**src/rtl/ex_mem_stage_if.sv**
```systemverilog
// EX->MEM handshake bundle: execute-side beat inputs, memory-side head outputs, forwarding taps.
// slave = the pipeline stage; master = whoever drives the execute side and consumes the head.
interface ex_mem_stage_if #(
    parameter int REGSIZE = 64,
    parameter int RADDR   = 5
);
    logic               in_valid;
    logic               in_ready;
    logic [REGSIZE-1:0] alu_out;
    logic               alu_nz;
    logic [REGSIZE-1:0] store_data;
    logic [REGSIZE-1:0] branch_target;
    logic [RADDR-1:0]   rd;
    logic               ctl_mem_read;
    logic               ctl_mem_write;
    logic               ctl_reg_write;
    logic               ctl_mem_to_reg;
    logic               ctl_cbz;
    logic               ctl_ubranch;
    logic               flush;

    logic               out_valid;
    logic               out_ready;
    logic [REGSIZE-1:0] out_alu;
    logic [REGSIZE-1:0] out_store;
    logic [REGSIZE-1:0] out_target;
    logic [RADDR-1:0]   out_rd;
    logic               out_mem_read;
    logic               out_mem_write;
    logic               out_reg_write;
    logic               out_mem_to_reg;
    logic               out_pc_src;
    logic               fwd_valid;
    logic [RADDR-1:0]   fwd_rd;
    logic [REGSIZE-1:0] fwd_data;

    modport slave (
        input  in_valid, alu_out, alu_nz, store_data, branch_target, rd,
               ctl_mem_read, ctl_mem_write, ctl_reg_write, ctl_mem_to_reg,
               ctl_cbz, ctl_ubranch, flush, out_ready,
        output in_ready, out_valid, out_alu, out_store, out_target, out_rd,
               out_mem_read, out_mem_write, out_reg_write, out_mem_to_reg,
               out_pc_src, fwd_valid, fwd_rd, fwd_data
    );

    modport master (
        output in_valid, alu_out, alu_nz, store_data, branch_target, rd,
               ctl_mem_read, ctl_mem_write, ctl_reg_write, ctl_mem_to_reg,
               ctl_cbz, ctl_ubranch, flush, out_ready,
        input  in_ready, out_valid, out_alu, out_store, out_target, out_rd,
               out_mem_read, out_mem_write, out_reg_write, out_mem_to_reg,
               out_pc_src, fwd_valid, fwd_rd, fwd_data
    );
endinterface

```
**src/rtl/ex_mem_stage.sv**
```systemverilog
// LEGv8 EX->MEM register with CBZ/B resolution; 1-cycle latency, 1 beat/cycle.
// Two-entry skid (main + skid) absorbs one stall; in_ready drops only once full, never from out_ready.
module ex_mem_stage #(
    parameter int REGSIZE = 64,
    parameter int RADDR   = 5
) (
    input  logic             clk,
    input  logic             reset,
    ex_mem_stage_if.slave    bus
);
    localparam logic [1:0] S_EMPTY = 2'd0;
    localparam logic [1:0] S_ONE   = 2'd1;
    localparam logic [1:0] S_FULL  = 2'd2;

    typedef struct packed {
        logic [REGSIZE-1:0] alu;
        logic [REGSIZE-1:0] store;
        logic [REGSIZE-1:0] target;
        logic [RADDR-1:0]   rd;
        logic               mem_read;
        logic               mem_write;
        logic               reg_write;
        logic               mem_to_reg;
        logic               taken;
    } entry_t;

    logic [1:0] r_state;
    logic       r_main_vld;
    entry_t     r_main;
    entry_t     r_skid;

    entry_t     w_new;
    logic       w_in_ready;
    logic       w_accept;
    logic       w_pop;

    // Branch resolved and XZR writes dropped here so the head is final once stored.
    always_comb begin
        w_new            = '0;
        w_new.alu        = bus.alu_out;
        w_new.store      = bus.store_data;
        w_new.target     = bus.branch_target;
        w_new.rd         = bus.rd;
        w_new.mem_read   = bus.ctl_mem_read;
        w_new.mem_write  = bus.ctl_mem_write;
        w_new.reg_write  = bus.ctl_reg_write & (bus.rd != RADDR'(31));
        w_new.mem_to_reg = bus.ctl_mem_to_reg;
        w_new.taken      = bus.ctl_ubranch | (bus.ctl_cbz & ~bus.alu_nz);
    end

    assign w_in_ready = ~reset & (r_state != S_FULL) & ~bus.flush;
    assign w_accept   = bus.in_valid & w_in_ready;
    assign w_pop      = r_main_vld & bus.out_ready;

    always_ff @(posedge clk or posedge reset) begin
        if (reset) begin
            r_state    <= S_EMPTY;
            r_main_vld <= 1'b0;
            r_main     <= '0;
            r_skid     <= '0;
        end else if (bus.flush) begin
            r_state    <= S_EMPTY;
            r_main_vld <= 1'b0;
        end else begin
            case (r_state)
                S_EMPTY: begin
                    if (w_accept) begin
                        r_main     <= w_new;
                        r_main_vld <= 1'b1;
                        r_state    <= S_ONE;
                    end
                end
                S_ONE: begin
                    if (w_accept && w_pop) begin
                        r_main <= w_new;
                    end else if (w_accept) begin
                        r_skid  <= w_new;
                        r_state <= S_FULL;
                    end else if (w_pop) begin
                        r_main_vld <= 1'b0;
                        r_state    <= S_EMPTY;
                    end
                end
                S_FULL: begin
                    if (w_pop) begin
                        r_main  <= r_skid;
                        r_state <= S_ONE;
                    end
                end
                default: begin
                    r_state    <= S_EMPTY;
                    r_main_vld <= 1'b0;
                end
            endcase
        end
    end

    assign bus.in_ready       = w_in_ready;
    assign bus.out_valid      = r_main_vld;
    assign bus.out_alu        = r_main.alu;
    assign bus.out_store      = r_main.store;
    assign bus.out_target     = r_main.target;
    assign bus.out_rd         = r_main.rd;
    assign bus.out_mem_read   = r_main.mem_read;
    assign bus.out_mem_write  = r_main.mem_write;
    assign bus.out_reg_write  = r_main.reg_write;
    assign bus.out_mem_to_reg = r_main.mem_to_reg;
    assign bus.out_pc_src     = r_main_vld & r_main.taken;
    assign bus.fwd_valid      = r_main_vld & r_main.reg_write & ~r_main.mem_to_reg;
    assign bus.fwd_rd         = r_main.rd;
    assign bus.fwd_data       = r_main.alu;
endmodule
```
**src/flat_wrapper.sv**
```systemverilog
// flat-port wrapper written by rule: the top's interface ports become plain ports
module ex_mem_stage_flat 
#(
    parameter int REGSIZE = 64,
    parameter int RADDR   = 5
)
  (clk, reset, bus_in_valid, bus_alu_out, bus_alu_nz, bus_store_data, bus_branch_target, bus_rd, bus_ctl_mem_read, bus_ctl_mem_write, bus_ctl_reg_write, bus_ctl_mem_to_reg, bus_ctl_cbz, bus_ctl_ubranch, bus_flush, bus_out_ready, bus_in_ready, bus_out_valid, bus_out_alu, bus_out_store, bus_out_target, bus_out_rd, bus_out_mem_read, bus_out_mem_write, bus_out_reg_write, bus_out_mem_to_reg, bus_out_pc_src, bus_fwd_valid, bus_fwd_rd, bus_fwd_data);
  ex_mem_stage_if #(.REGSIZE(REGSIZE), .RADDR(RADDR)) bus_i ();
  input  logic clk;
  input  logic reset;
  input wire logic [$bits(bus_i.in_valid)-1:0] bus_in_valid;
  input wire logic [$bits(bus_i.alu_out)-1:0] bus_alu_out;
  input wire logic [$bits(bus_i.alu_nz)-1:0] bus_alu_nz;
  input wire logic [$bits(bus_i.store_data)-1:0] bus_store_data;
  input wire logic [$bits(bus_i.branch_target)-1:0] bus_branch_target;
  input wire logic [$bits(bus_i.rd)-1:0] bus_rd;
  input wire logic [$bits(bus_i.ctl_mem_read)-1:0] bus_ctl_mem_read;
  input wire logic [$bits(bus_i.ctl_mem_write)-1:0] bus_ctl_mem_write;
  input wire logic [$bits(bus_i.ctl_reg_write)-1:0] bus_ctl_reg_write;
  input wire logic [$bits(bus_i.ctl_mem_to_reg)-1:0] bus_ctl_mem_to_reg;
  input wire logic [$bits(bus_i.ctl_cbz)-1:0] bus_ctl_cbz;
  input wire logic [$bits(bus_i.ctl_ubranch)-1:0] bus_ctl_ubranch;
  input wire logic [$bits(bus_i.flush)-1:0] bus_flush;
  input wire logic [$bits(bus_i.out_ready)-1:0] bus_out_ready;
  output wire logic [$bits(bus_i.in_ready)-1:0] bus_in_ready;
  output wire logic [$bits(bus_i.out_valid)-1:0] bus_out_valid;
  output wire logic [$bits(bus_i.out_alu)-1:0] bus_out_alu;
  output wire logic [$bits(bus_i.out_store)-1:0] bus_out_store;
  output wire logic [$bits(bus_i.out_target)-1:0] bus_out_target;
  output wire logic [$bits(bus_i.out_rd)-1:0] bus_out_rd;
  output wire logic [$bits(bus_i.out_mem_read)-1:0] bus_out_mem_read;
  output wire logic [$bits(bus_i.out_mem_write)-1:0] bus_out_mem_write;
  output wire logic [$bits(bus_i.out_reg_write)-1:0] bus_out_reg_write;
  output wire logic [$bits(bus_i.out_mem_to_reg)-1:0] bus_out_mem_to_reg;
  output wire logic [$bits(bus_i.out_pc_src)-1:0] bus_out_pc_src;
  output wire logic [$bits(bus_i.fwd_valid)-1:0] bus_fwd_valid;
  output wire logic [$bits(bus_i.fwd_rd)-1:0] bus_fwd_rd;
  output wire logic [$bits(bus_i.fwd_data)-1:0] bus_fwd_data;
  assign bus_i.in_valid = bus_in_valid;
  assign bus_i.alu_out = bus_alu_out;
  assign bus_i.alu_nz = bus_alu_nz;
  assign bus_i.store_data = bus_store_data;
  assign bus_i.branch_target = bus_branch_target;
  assign bus_i.rd = bus_rd;
  assign bus_i.ctl_mem_read = bus_ctl_mem_read;
  assign bus_i.ctl_mem_write = bus_ctl_mem_write;
  assign bus_i.ctl_reg_write = bus_ctl_reg_write;
  assign bus_i.ctl_mem_to_reg = bus_ctl_mem_to_reg;
  assign bus_i.ctl_cbz = bus_ctl_cbz;
  assign bus_i.ctl_ubranch = bus_ctl_ubranch;
  assign bus_i.flush = bus_flush;
  assign bus_i.out_ready = bus_out_ready;
  assign bus_in_ready = bus_i.in_ready;
  assign bus_out_valid = bus_i.out_valid;
  assign bus_out_alu = bus_i.out_alu;
  assign bus_out_store = bus_i.out_store;
  assign bus_out_target = bus_i.out_target;
  assign bus_out_rd = bus_i.out_rd;
  assign bus_out_mem_read = bus_i.out_mem_read;
  assign bus_out_mem_write = bus_i.out_mem_write;
  assign bus_out_reg_write = bus_i.out_reg_write;
  assign bus_out_mem_to_reg = bus_i.out_mem_to_reg;
  assign bus_out_pc_src = bus_i.out_pc_src;
  assign bus_fwd_valid = bus_i.fwd_valid;
  assign bus_fwd_rd = bus_i.fwd_rd;
  assign bus_fwd_data = bus_i.fwd_data;
  ex_mem_stage #(.REGSIZE(REGSIZE), .RADDR(RADDR)) u_core (.clk(clk), .reset(reset), .bus(bus_i));
endmodule
```
**config.mk**
```make
export PLATFORM = ihp-sg13g2
export DESIGN_NAME = ex_mem_stage_flat
export DESIGN_NICKNAME = d
export VERILOG_FILES = /design/src/rtl/ex_mem_stage_if.sv /design/src/rtl/ex_mem_stage.sv /design/src/flat_wrapper.sv
export SDC_FILE = /design/constraint.sdc
export NUM_CORES = 1
export LEC_CHECK = 0
export BUFFER_PORTS_ARGS = -buffer_cell sg13g2_buf_4
export CELL_PAD_IN_SITES_DETAIL_PLACEMENT = 1
export CELL_PAD_IN_SITES_GLOBAL_PLACEMENT = 1
export CORE_ASPECT_RATIO = 0.5
export CORE_MARGIN = 20
export CORE_UTILIZATION = 41
export DETAILED_ROUTE_END_ITERATION = 8
export PLACE_DENSITY = 0.76
export SYNTH_ARGS = -nofsm -noshare
export SYNTH_HDL_FRONTEND = slang
export SYNTH_SLANG_ARGS = --single-unit
```
**constraint.sdc**
```tcl
create_clock -name clk -period 8 [get_ports clk]
set_input_delay 0.8 -clock clk [delete_from_list [all_inputs] [get_ports clk]]
set_output_delay 0.8 -clock clk [all_outputs]
set_load 0.03 [all_outputs]
```
**ihp-sg13g2_excerpts/config.mk**
```make
# From ihp-sg13g2/config.mk (excerpt)
# The design's config.mk overrides what is set with ?=.
export DONT_USE_CELLS += \
sg13g2_lgcp_1 \
sg13g2_sighold \
sg13g2_slgcp_1 \
sg13g2_dfrbp_2
export IO_PLACER_V ?= Metal2
export IO_PLACER_H ?= Metal3
export CORE_MARGIN ?= 17.5
export PLACE_DENSITY ?= 0.65
export MIN_ROUTING_LAYER    ?= Metal2
export MAX_ROUTING_LAYER    ?= Metal5
```
**ihp-sg13g2_excerpts/tech.lef**
```lef
# From ihp-sg13g2/lef/sg13g2_tech.lef (excerpt)
LAYER Metal2
  TYPE ROUTING ;
  DIRECTION VERTICAL ;
  PITCH 0.48 ;
  WIDTH 0.20 ;
END Metal2
LAYER Metal3
  TYPE ROUTING ;
  DIRECTION HORIZONTAL ;
  PITCH 0.42 ;
  WIDTH 0.20 ;
END Metal3
LAYER Metal4
  TYPE ROUTING ;
  DIRECTION VERTICAL ;
  PITCH 0.48 ;
  WIDTH 0.20 ;
END Metal4
LAYER Metal5
  TYPE ROUTING ;
  DIRECTION HORIZONTAL ;
  PITCH 0.42 ;
  WIDTH 0.20 ;
END Metal5
# From ihp-sg13g2/lef/sg13g2_stdcell.lef (excerpt)
SITE CoreSite
  CLASS CORE ;
  SIZE 0.48 BY 3.78 ;
END CoreSite
```
**ihp-sg13g2_excerpts/setRC.tcl**
```tcl
# From ihp-sg13g2/setRC.tcl (excerpt)
# kohm/um and pF/um, for estimates until the routed wires are extracted.
set_layer_rc -layer Metal2 -resistance 2.53519E-03 -capacitance 1.69121E-04
set_layer_rc -layer Metal3 -resistance 1.54329E-03 -capacitance 1.82832E-04
set_layer_rc -layer Metal4 -resistance 6.31424E-04 -capacitance 1.66454E-04
set_layer_rc -layer Metal5 -resistance 6.84051E-04 -capacitance 8.57431E-05
set_wire_rc -signal -resistance 2.07259E-03 -capacitance 1.73072E-04
set_wire_rc -clock -resistance 2.48603E-03 -capacitance 1.44812E-04
```
**ihp-sg13g2_excerpts/cells.lib**
```liberty
/* Parts of the Liberty data used for synthesis and timing (excerpt, values as in the source).
   Cells: for some kinds of gate, the type with the most instances after synthesis (run 1). Some
   cells of the worst setup path after synthesis (run 1) are included. Some of that path's arcs have
   their delay table, with only the index points near the path's slews and loads. The other tables
   are samples, cut to their first index points. Everything else is left out. */
/* ihp-sg13g2/lib/sg13g2_stdcell_typ_1p20V_25C.lib */
library (sg13g2_stdcell_typ_1p20V_25C) {
  delay_model : table_lookup;
  capacitive_load_unit (1,pf);
  leakage_power_unit : "1pW";
  time_unit : "1ns";
  voltage_unit : "1V";
  input_threshold_pct_fall : 50;
  input_threshold_pct_rise : 50;
  nom_temperature : 25;
  nom_voltage : 1.2;
  output_threshold_pct_fall : 50;
  output_threshold_pct_rise : 50;
  slew_lower_threshold_pct_fall : 20;
  slew_lower_threshold_pct_rise : 20;
  slew_upper_threshold_pct_fall : 80;
  slew_upper_threshold_pct_rise : 80;
  operating_conditions (sg13g2_stdcell_typ_1p20V_25C) {
    process : 1;
    temperature : 25;
    voltage : 1.2;
  }
  power_lut_template (POWER_7x7ds1) {
    variable_1 : input_transition_time;
    variable_2 : total_output_net_capacitance;
  }
  lu_table_template (TIMING_DELAY_7x7ds1) {
    variable_1 : input_net_transition;
    variable_2 : total_output_net_capacitance;
  }
  power_lut_template (passive_POWER_7x1ds1) {
    variable_1 : input_transition_time;
  }
  cell (sg13g2_buf_1) {
    area : 7.2576;
    cell_leakage_power : 110.317;
    pin (X) {
      direction : "output";
      function : "A";
    }
    pin (A) {
      direction : "input";
      capacitance : 0.00226339;
    }
  }
  cell (sg13g2_dfrbpq_1) {
    area : 48.9888;
    cell_leakage_power : 510.516;
    pin (Q) {
      direction : "output";
      function : "IQ";
    }
    pin (CLK) {
      direction : "input";
      capacitance : 0.00276968;
      internal_power () {
        rise_power (passive_POWER_7x1ds1) {
          index_1 ("0.0186, 0.0966, 0.174");
          values ( \
            "0.0110468, 0.0106605, 0.0106869" \
          );
        }
      }
    }
    pin (D) {
      direction : "input";
      capacitance : 0.00141962;
    }
    pin (RESET_B) {
      direction : "input";
      capacitance : 0.00508666;
    }
    ff (IQ,IQN) {
      clear : "RESET_B'";
      clocked_on : "CLK";
      next_state : "D";
    }
  }
  cell (sg13g2_mux2_1) {
    area : 18.144;
    cell_leakage_power : 246.339;
    pin (X) {
      direction : "output";
      function : "(!S*A0)+(S*A1)";
      internal_power () {
        related_pin : "S";
        rise_power (POWER_7x7ds1) {
          index_1 ("0.0186, 0.0966, 0.174");
          index_2 ("0.001, 0.0234");
          values ( \
            "0.00907677, 0.00945737", \
            "0.00898543, 0.00934673", \
            "0.00895423, 0.00924473" \
          );
        }
      }
    }
    pin (A0) {
      direction : "input";
      capacitance : 0.00278055;
    }
    pin (A1) {
      direction : "input";
      capacitance : 0.00288461;
    }
    pin (S) {
      direction : "input";
      capacitance : 0.00505031;
    }
  }
  cell (sg13g2_nand2_1) {
    area : 7.2576;
    cell_leakage_power : 81.2456;
    pin (Y) {
      direction : "output";
      function : "!(A*B)";
    }
    pin (A) {
      direction : "input";
      capacitance : 0.00288593;
    }
    pin (B) {
      direction : "input";
      capacitance : 0.00297812;
    }
  }
  cell (sg13g2_nor3_1) {
    area : 9.072;
    pin (Y) {
      direction : "output";
      function : "!(A+B+C)";
      timing () {
        related_pin : "A";
        timing_sense : negative_unate;
        timing_type : combinational;
        cell_rise (TIMING_DELAY_7x7ds1) {
          index_1 ("0.0186, 0.0966");
          index_2 ("0.001, 0.0234, 0.039");
          values ( \
            "0.0767666, 0.275602, 0.412142", \
            "0.10234, 0.302984, 0.439952" \
          );
        }
      }
    }
    pin (A) {
      direction : "input";
      capacitance : 0.00301098;
    }
    pin (B) {
      direction : "input";
      capacitance : 0.00302226;
    }
    pin (C) {
      direction : "input";
      capacitance : 0.00289876;
    }
  }
}
```
* Yosys cells after proc, flatten, opt, wreduce, memory -nomap -nowiden *
Index checks and enable logic that the tools add are counted.

operators by class
  eq/ne operators = 14
  muxes and demuxes = 17
  bitwise gates (word level) = 15
  reductions and logical operators = 7

operators with widths
  kind                                                    number
  two-way mux 202 bit                                     3
  case mux 202 bit (3 select lines)                       1
  two-way mux 2 bit                                       6
  AND reduction 5 bit                                     2
  AND 1 bit                                               9
  inequality test 3 x 2 -> 1 bit (second input constant)  3
  AND reduction 4 bit                                     2
  inequality test 2 x 1 -> 1 bit (second input constant)  3
  inequality test 3 bit (second input constant)           2
  case mux 2 bit (3 select lines)                         1
  two-way mux 1 bit                                       5
  inequality test 5 bit (second input constant)           1
  NOT 1 bit                                               5
  inequality test 2 bit (second input constant)           2
  inequality test 4 x 2 -> 1 bit (second input constant)  1
  case mux 1 bit (3 select lines)                         1
  nonzero test 3 bit                                      1
  equality test 2 x 1 -> 1 bit (second input constant)    1
  equality test 2 bit (second input constant)             1
  zero test 2 bit                                         1
  logical AND 1 bit                                       1
  bitwise OR 1 bit                                        1

word-level totals
  register bits = 407
  output and inout port bits = 274
  logic and storage cells = 73

* Logic depth before layout (Yosys ltp) *
Gate-level depths: netlist (run 1).

  depth in word-level cells = 8
  mapped depth = 9

* Worst setup path after synthesis (run 1) *
No wires, ideal clock.

  path type = input-to-output
  start = input bus_flush
  end = output bus_in_ready
  arrival = 1.127 ns
  data required time = 7.200 ns
  path slack = 6.073 ns
  cell stages on the path = 1
  path buffers = 0
  cell sequence = nor3_1

between the ends
  word-level cells in the longest chain between the ends = 2

ends and longest elaborated chain
  element              line                source
  from (decl)          flat_wrapper.sv:23  input wire logic [$bits(bus_i.flush)-1:0] bus_flush;
  NOT 1 bit (no line)  -
  AND 1 bit            ex_mem_stage.sv:51  assign w_in_ready = ~reset & (r_state != S_FULL) & ~bus.flush;
  to (decl)            flat_wrapper.sv:25  output wire logic [$bits(bus_i.in_ready)-1:0] bus_in_ready;

Every way passes these cells.

* Worst setup path in the final report (run 1) *
  start = input bus_in_valid
  end = register u_core.r_main, in the netlist u_core.bus.out_target[38]

between the ends
  word-level cells in the longest chain between the ends = 4
  elaborated cells on any way between the ends = 5
  those cells by class = eq/ne (2); bitwise (1); reduce/logical (2)

ends and longest elaborated chain
  element                                   line                source
  from (decl)                               flat_wrapper.sv:11  input wire logic [$bits(bus_i.in_valid)-1:0] bus_in_valid;
  AND 1 bit (*)                             ex_mem_stage.sv:52  assign w_accept = bus.in_valid & w_in_ready;
  logical AND 1 bit                         ex_mem_stage.sv:74  if (w_accept && w_pop) begin
  inequality test 2 x 1 -> 1 bit (no line)  -
  AND reduction 5 bit (no line) (*)         -
  to (signal assigned)                      ex_mem_stage.sv:68  r_main <= w_new;
  to (signal assigned)                      ex_mem_stage.sv:75  r_main <= w_new;
  to (signal assigned)                      ex_mem_stage.sv:86  r_main <= r_skid;
  to (decl)                                 ex_mem_stage.sv:29  entry_t r_main;

Mark *: on every way between the ends. The rest lies on a longest branch, timed or not.
A chain may end at the register's enable or synchronous reset.

* Use of the excerpt's cells after synthesis (run 1) *
cells by type
  cell                           number  total area (um^2)
  mux2_1                         600     10886.4
  dfrbpq_1                       407     19938.4
  buf_1                          267     1937.8
  nand2_1                        10      72.6
  nor3_1                         1       9.1
  types not in the excerpt (17)  107     1885.1
  total                          1392    34729.4

* Slew, load and delay along the worst setup path after synthesis (run 1) *
No wires, ideal clock.

launch
  path type = input-to-output
  input arrival = 0.8000 ns

arcs
  cell    timing arc  edge in and out  input slew (ns)  fanout  output load (pF)  cell delay (ns)
  nor3_1  A -> Y      fall -> rise     0.0000           1       0.0300            0.3268

end of the path
  arrival = 1.1268 ns
  data required time = 7.2000 ns
  path slack = 6.0732 ns

==> results of run 1 <==
[routing by layer]
layer	vias up	global-route usage, %
Metal4	0	0.165
Metal3	99	10.2
Metal2	5552	25.2
Metal5	-	0
Metal1	5654	-
[worst register-to-register path, delay by kind of cell, from the launching register on]
| kind | cells | stage delay (ns) |
|---|---|---|
| DFF | 1 | 0.20 |
| muxes | 1 | 0.21 |
| buffers and inverters | 5 | 1.22 |
| AOI/OAI and AO/OA | 2 | 0.39 |
| and+or+nand+nor | 1 | 0.22 |
[synthesized netlist by cell type, types with 3 or more instances]
master / number / area share, %
a21oi_1: 4 / 0.10
and2_1: 3 / 0.078
buf_1: 267 / 5.6
buf_16: 20 / 2.6
buf_2: 26 / 0.68
buf_4: 20 / 0.84
buf_8: 5 / 0.34
dfrbpq_1: 407 / 57
inv_1: 4 / 0.063
mux2_1: 600 / 31
nand2_1: 10 / 0.21
nor2_1: 3 / 0.063
o21ai_1: 9 / 0.24
[power by group]
part           switching, mW  internal, mW
Combinational          0.631         0.696
Clock                  0.599          1.18
Sequential             0.251          3.48
[area by class of cell]
class / count / area share [%]
clock inverter: 1 / 0.0129
multi-input combinational: 643 / 26.6
inverter: 4 / 0.0514
clock buffer: 65 / 6.97
timing repair buffer: 639 / 19.2
sequential: 407 / 47.1
[cells by family (layout without fill, tap and decap cells)]
group | after synthesis | after routing | share of synthesized area, %
compound gates | 16 | 16 | 0.454
buf+inv | 342 | 709 | 10.1
simple gates | 27 | 27 | 0.679
mux | 600 | 600 | 31.3
flops | 407 | 407 | 57.4
[worst paths after layout]
check / slack (ns) / cells past startpoint / endpoint / start
max in group asynchronous: 5.61 / 9 / u_core.r_skid[13] / reset
setup / recovery: 5.36 / 10 / u_core.bus.out_target[38] / bus_in_valid
min in group asynchronous: 0.99 / 3 / u_core.r_skid[5] / reset
setup reg to reg: 5.66 / 9 / u_core.bus.out_target[38] / u_core.r_state[1]
hold reg to reg: 0.30 / 2 / u_core.r_skid[0] / u_core.r_skid[0]
hold / removal: 0.30 / 2 / u_core.r_skid[0] / u_core.r_skid[0]
[stage by stage]
step	hold slack, ns	instance area, sq um	utilization [%]
after global routing	0.320	42300	51.4
after CTS	0.298	42300	51.4
after global placement	0.277	39400	47.8
after floorplan	0.263	34700	-
final	0.295	42300	51.4
after detailed placement	0.290	39400	47.8
==> impl_metrics.json, run 1 <==
{
  "htree_levels": 3,
  "dp_slack_ns": 5.07,
  "vias": 11300,
  "report.final.slew_viol_count": 0,
  "grt_pass1_wl_microns": 109000,
  "antenna_cells": 0,
  "slowest_delay_ns": 0.25,
  "numCtsBuffers": 60,
  "grt.overflow.total": 0,
  "drc_errors": 0,
  "post-route-min-period_ns": 2.64,
  "tapCellCount": 0,
  "die_w_microns": 452,
  "crit_chain": "buf_4, nor2b_2, nand3_1, a21oi_2, buf_1, buf_1, buf_1, buf_1, buf_1, mux2_1",
  "dpl.cell_count": 1693,
  "clkSinkCount": 407,
  "multi_input_area_sq_um": 11300,
  "ys_seq_area_share_pct": 57.4,
  "min_period_over_period_pct": 33.0,
  "drv_cap": 0,
  "clkTransAtPathRegs_ns": 0.03,
  "antenna_found_initial": 0,
  "largest_reg_flops": 202,
  "startpoint_type": "input pin",
  "critPathArrivalTime_ns": 2.80,
  "gp_congestion": 0.495,
  "setup_viol": 0,
  "fill_cells": 4684,
  "initial_core_util_pct": 42.1,
  "synth-seq-cells": 407,
  "netlist_instances": 1392,
  "row_count": 53,
  "slew_headroom_pct": 85.8,
  "dr.pass1.iters": 6,
  "ctsHoldBuffers": 0,
  "ir_drop_uv": 2120,
  "route.final.wire_length_microns": 74700,
  "ys.flop_type": "dfrbpq_1",
  "power_mw": 6.84,
  "fin_tns_setup_ns": 0,
  "hold_violations": 0,
  "highest_layer": "Metal4",
  "wl_per_cell_microns": 42.4,
  "worst-path-buf-inv": 6,
  "slowest_stage": "buf_1",
  "cts_resized": 0,
  "wl_metal4_microns": 910,
  "hpwl_microns": 61500,
  "ios": 483,
  "antenna_left": 0,
  "netlist_area_sq_um": 34700,
  "crit_top_cell": "buf_1",
  "clk_latency_ns": 0.28,
  "root_buffer": "buf_16",
  "grt_max_degree": 9,
  "coreArea_sq_um": 82400,
  "layout_common_cells": "mux2_1, buf_4, dfrbpq_1",
  "metal3_length_microns": 24100,
  "layout_commonest_cell": "mux2_1",
  "port_buffers": 482,
  "cts_setup_buffers": 0,
  "fin_ws_ns": 5.36,
  "drt-initial-drc-count": 523,
  "p_leak_nw": 2780,
  "synth_cell_type_count": 22,
  "fin_skew_ns": 0.00946,
  "worstSetupPathType": "in -> reg",
  "worstMarginPinSlew_ns": 0.356,
  "die-area_sq_um": 111000,
  "clk_path_buf_depth": 3,
  "nNetsFinal": 1964,
  "synth_fp_nets": 1601,
  "tritoncts": "done",
  "critical-path-top-delay-family": "buffers and inverters",
  "track_usage_pct": 8.49,
  "power_per_cell_area_nw_per_um2": 162,
  "outcome": "complete, no violations",
  "avgSynthCellArea_sq_um": 24.9,
  "die_h_microns": 246,
  "regArea_sq_um": 19900,
  "yosys_warnings": 1,
  "cp-end-kind": "register",
  "routed_via_density": 6.43,
  "fanout_violations": 0,
  "final-instance-count-excl-fill": 1759,
  "drive_gt1_share_pct": 31.3,
  "rsz0062_at_grt": "no",
  "clock.fmax_mhz": 378,
  "crit_required_ns": 8.16,
  "hold_path.class": "reg -> reg",
  "wl_metal2_microns": 49700,
  "crit_path_max_fanout": 8,
  "grt_pass1_vias": 12600,
  "area_delta_synth_final_pct": 21.9,
  "regMostFlops": "u_core.r_skid"
}
(Power assumes the default switching activity.)
==> run 2: changes to the inputs <==
==> constraint.sdc (replaced) <==
create_clock -name clk -period 2.19 [get_ports clk]
set_input_delay 0.219 -clock clk [delete_from_list [all_inputs] [get_ports clk]]
set_output_delay 0.219 -clock clk [all_outputs]
set_load 0.03 [all_outputs]
==> run 2 against run 1 <==
Compared with the run above:
- clock-buffer cell count stayed put
- clock skew down 0.0012 ns
- utilization is 0.43 points higher
- sequential power rose to 3.6 times the previous value
- sequential share of layout area decreased by 0.39 points
- critical path depth shrank 4
==> impl_metrics.json, run 2 (synthesis gave the netlist of run 1 again) <==
{
  "crit_path_max_fanout": 8,
  "rrSetupSlack_ns": 0.52,
  "post-route-min-period_ns": 1.67,
  "die_w_microns": 452,
  "antenna_found_initial": 0,
  "worstHoldPathCells": 2,
  "tritoncts": "done",
  "ctsHoldBuffers": 0,
  "report.final.slew_viol_count": 0,
  "nNetsFinal": 1996,
  "critPathArrivalTime_ns": 1.83,
  "routed_via_density": 6.36,
  "utilization_pct": 51.8,
  "p_leak_nw": 2760,
  "clkTransAtPathRegs_ns": 0.02,
  "numCtsBuffers": 60,
  "ios": 483,
  "pwr-share-seq_pct": 54.5,
  "track_usage_pct": 8.56,
  "fin_ws_ns": 0.521,
  "dp_slack_ns": 0.499,
  "switching_power_mw": 5.46,
  "antenna_cells": 0,
  "coreArea_sq_um": 82400,
  "row_count": 53,
  "grt_pass1_wl_microns": 109000,
  "power_mw": 25.1,
  "clk_latency_ns": 0.29,
  "clock.fmax_mhz": 599,
  "startpoint_type": "register",
  "min_from": "bus_flush",
  "drt-initial-drc-count": 453,
  "min_period_over_period_pct": 76.2,
  "power_per_cell_area_nw_per_um2": 587,
  "cts_resized": 0,
  "crit_required_ns": 2.35,
  "worstMarginPinSlew_ns": 0.383,
  "clkSinkCount": 407,
  "r2r-start": "u_core.r_state[1]",
  "htree_levels": 3,
  "switching_share_pct": 21.8,
  "drive_gt1_share_pct": 31.9,
  "dr.pass1.iters": 4,
  "grt_pass1_vias": 12700,
  "pwr-share-comb_pct": 19.5,
  "die_h_microns": 246,
  "slew_headroom_pct": 84.7,
  "vias": 11400,
  "grt.overflow.total": 0,
  "cp-end-kind": "register",
  "outcome": "complete, no violations",
  "regMostFlops": "u_core.r_skid",
  "fanout_violations": 0,
  "antenna_left": 0,
  "hold_path.class": "in -> reg",
  "wl_per_cell_microns": 42.2,
  "reg2reg_depth": 6,
  "rsz0062_at_grt": "no",
  "layout_commonest_cell": "mux2_1",
  "grt_max_degree": 9,
  "fill_cells": 4650,
  "port_buffers": 482,
  "tapCellCount": 0,
  "fin_skew_ns": 0.00830,
  "area_delta_synth_final_pct": 22.9,
  "clockPowerShare_pct": 26.1,
  "initial_core_util_pct": 42.1,
  "hold_violations": 0,
  "setup_viol": 0,
  "cts_setup_buffers": 0,
  "gp_congestion": 0.488,
  "clk_path_buf_depth": 3,
  "ir_drop_uv": 9170,
  "die-area_sq_um": 111000,
  "largest_reg_flops": 202,
  "route.final.wire_length_microns": 75700,
  "worstHoldEndpoint": "u_core.bus.out_valid",
  "drc_errors": 0,
  "fin_tns_setup_ns": 0,
  "root_buffer": "buf_16",
  "worstSetupPathType": "reg -> reg",
  "hpwl_microns": 62000,
  "internal_power_mw": 19.6,
  "drv_cap": 0,
  "layout_common_cells": "mux2_1, buf_4, dfrbpq_1",
  "reg2reg_to": "u_core.bus.out_store[5]"
}
-- run 2: cell count changes in the layout (fill, tap and decap cells not counted), sizes merged --
cell,delta
buf,+32
-- run 2: through the flow --
stage               instance area (sq um)  instances  hold slack, ns
global route                        42700       1791          0.0557
CTS                                 42700       1791          0.0535
global placement                    39700       1725           0.277
detailed placement                  39700       1725           0.276
floorplan                           34700       1392           0.263
finish                              42700       1791          0.0947
-- run 2: how the worst max path moves through the flow --
stage / startpoint / to / slack (ns) / depth (start not counted)
after floorplan: reset / u_core.bus.fwd_data[0] / 0.007 / 1
after CTS: u_core.r_state[1] / u_core.bus.fwd_data[18] / 0.49 / 6
final: u_core.r_state[1] / u_core.bus.out_store[5] / 0.52 / 6
after global routing: u_core.r_state[0] / u_core.bus.out_target[24] / 0.39 / 6
after detailed placement: u_core.r_state[1] / u_core.bus.fwd_data[47] / 0.50 / 6
after global placement: bus_in_valid / u_core.bus.fwd_data[48] / 0.57 / 7
-- run 2: final cells by class --
class / instances / area (sq um) / area share (%)
Multi-Input combinational cell: 643 / 11300 / 26.4
Timing Repair Buffer: 671 / 8480 / 19.9
Clock inverter: 1 / 5.44 / 0.0128
Inverter: 4 / 27.2 / 0.0638
Clock buffer: 65 / 2950 / 6.91
Sequential cell: 407 / 19900 / 46.7
-- run 2: power groups by stage --
stage / Sequential, mW / Combinational (mW) / Clock (mW)
floorplan: 13.3 / 3.31 / 0
global placement: 13.7 / 4.83 / 0
detailed placement: 13.7 / 4.93 / 0
CTS: 13.7 / 4.95 / 6.59
global route: 13.8 / 5.14 / 6.86
finish: 13.6 / 4.88 / 6.53
-- run 2: per-layer routing --
layer	up-vias	wire [microns]	GRT usage, %
Metal1	5725	-	-
Metal2	5563	50800	25.7
Metal4	0	794	0.0637
Metal3	98	24100	10.1
Metal5	-	0	0
-- run 2: worst max-delay path: stages, from the launching register on --
cell and delay (ns):
dfrbpq_1 0.20, nor2b_2 0.23, a22oi_1 0.16, a21oi_2 0.27, buf_2 0.23, buf_1 0.25, mux2_1 0.21
==> run 3: changes to the inputs <==
--- a/config.mk
+++ b/config.mk
@@ -10,9 +10,9 @@
 export CELL_PAD_IN_SITES_GLOBAL_PLACEMENT = 1
 export CORE_ASPECT_RATIO = 0.5
 export CORE_MARGIN = 20
-export CORE_UTILIZATION = 41
+export CORE_UTILIZATION = 46
 export DETAILED_ROUTE_END_ITERATION = 8
-export PLACE_DENSITY = 0.76
+export PLACE_DENSITY = 0.81
 export SYNTH_ARGS = -nofsm -noshare
 export SYNTH_HDL_FRONTEND = slang
 export SYNTH_SLANG_ARGS = --single-unit
==> constraint.sdc (replaced) <==
create_clock -name clk -period 1.7 [get_ports clk]
set_input_delay 0.17 -clock clk [delete_from_list [all_inputs] [get_ports clk]]
set_output_delay 0.17 -clock clk [all_outputs]
set_load 0.03 [all_outputs]
==> run 3 against run 2 <==
Compared with the run above:
- die area down 9.5%
- first-iteration DRC count up 30%
- clock power up 28%
==> impl_metrics.json, run 3 (synthesis gave the netlist of run 1 again) <==
{
  "wl_metal4_microns": 1310,
  "reg2reg_depth": 7,
  "hold_violations": 0,
  "power_per_cell_area_nw_per_um2": 752,
  "crit_path_max_fanout": 8,
  "grt.overflow.total": 0,
  "tapCellCount": 0,
  "ctsHoldBuffers": 0,
  "worstHoldEndpoint": "u_core.bus.out_valid",
  "die_h_microns": 234,
  "p_leak_nw": 2180,
  "reg2reg_to": "u_core.bus.out_target[15]",
  "hold_path.class": "in -> reg",
  "metal3_length_microns": 23900,
  "clkSinkCount": 407,
  "layout_commonest_cell": "mux2_1",
  "track_usage_pct": 9.60,
  "r2r-start": "u_core.r_state[1]",
  "port_buffers": 482,
  "antenna_found_initial": 0,
  "outcome": "complete, no violations",
  "layout_common_cells": "mux2_1, buf_4, dfrbpq_1",
  "highest_layer": "Metal4",
  "worstSetupPathType": "reg -> reg",
  "fin_ws_ns": 0.228,
  "startpoint_type": "register",
  "cts_resized": 0,
  "min_from": "bus_flush",
  "post-route-min-period_ns": 1.47,
  "report.final.slew_viol_count": 0,
  "drive_gt1_share_pct": 33.8,
  "antenna_left": 0,
  "clk_latency_ns": 0.28,
  "wl_per_cell_microns": 42.6,
  "initial_core_util_pct": 47.3,
  "fin_skew_ns": 0.00461,
  "rsz0062_at_grt": "no",
  "antenna_cells": 0,
  "gp_congestion": 0.505,
  "grt_pass1_vias": 12900,
  "multi_input_area_sq_um": 11300,
  "fin_tns_setup_ns": 0,
  "routed_via_density": 6.46,
  "die-area_sq_um": 100000,
  "cp-end-kind": "register",
  "clkTransAtPathRegs_ns": 0.03,
  "slew_headroom_pct": 87.7,
  "coreArea_sq_um": 73400,
  "root_buffer": "buf_16",
  "regArea_sq_um": 19900,
  "worstMarginPinSlew_ns": 0.309,
  "cts_setup_buffers": 0,
  "fanout_violations": 0,
  "die_w_microns": 429,
  "grt_pass1_wl_microns": 111000,
  "wl_metal2_microns": 51400,
  "critPathArrivalTime_ns": 1.63,
  "numCtsBuffers": 60,
  "utilization_pct": 58.5,
  "fill_cells": 3979,
  "drv_cap": 0,
  "htree_levels": 3,
  "dp_slack_ns": 0.234,
  "hpwl_microns": 62500,
  "nNetsFinal": 2003,
  "worstHoldPathCells": 2,
  "largest_reg_flops": 202,
  "setup_viol": 0,
  "drc_errors": 0,
  "ios": 483,
  "row_count": 50,
  "route.final.wire_length_microns": 76500,
  "area_delta_synth_final_pct": 23.6,
  "min_period_over_period_pct": 86.6,
  "vias": 11600,
  "clk_path_buf_depth": 3,
  "clock.fmax_mhz": 679,
  "regMostFlops": "u_core.r_skid",
  "grt_max_degree": 9,
  "tritoncts": "done",
  "fin_hold_ws_ns": 0.0419,
  "crit_required_ns": 1.86,
  "rrSetupSlack_ns": 0.23,
  "drt-initial-drc-count": 588,
  "ir_drop_uv": 12700,
  "dr.pass1.iters": 4
}
==> run 3: changes by cell type in the layout (fill, tap and decap cells not counted), sizes merged <==
| cell | previous run | this run |
|---|---|---|
| buf | 736 | 743 |
==> run 3: worst max-delay path by stage <==
stage	from	to	slack, ns
floorplan	reset	u_core.bus.fwd_data[0]	0.43
global placement	bus_in_valid	u_core.r_skid[22]	0.30
detailed placement	u_core.bus.out_valid	u_core.bus.out_target[41]	0.23
CTS	u_core.r_state[0]	u_core.bus.out_target[21]	0.23
global route	u_core.r_state[0]	u_core.bus.out_target[24]	0.13
finish	u_core.r_state[1]	u_core.bus.out_target[15]	0.23
==> run 3: area by class of cell <==
cell class                 instances  share of cell area [%]
inverter                           4                  0.0803
clock inverter                     1                  0.0127
multi-input combinational        643                    26.3
timing repair buffer             678                    20.3
sequential                       407                    46.4
clock buffer                      65                    6.87
==> run 3: power breakdown <==
group | switching [mW] | internal, mW | total, mW
clock | 2.83 | 5.55 | 8.39
combinational | 3.04 | 3.32 | 6.36
sequential | 1.17 | 16.4 | 17.6
==> run 3: per-layer routing <==
layer | global-route usage (%) | vias to the layer above
Metal1 | - | 5756
Metal2 | 29.3 | 5741
Metal3 | 11.1 | 114
Metal4 | 0.0675 | 0
Metal5 | 0 | -
==> run 3: through the flow <==
step	std cells	total power, mW	instance area [sq um]
global placement	1732	23.8	40000
detailed placement	1732	24.1	40000
global route	1798	33.3	42900
floorplan	1392	21.3	34700
finish	1798	32.3	42900
CTS	1798	32.5	42900
==> run 3: critical path, stage by stage (launching register included) <==
cell and delay [ns]:
dfrbpq_1 0.21, nor2b_2 0.21, a22oi_1 0.15, a21oi_2 0.13
buf_8 0.12, buf_8 0.09, buf_1 0.22, mux2_1 0.22
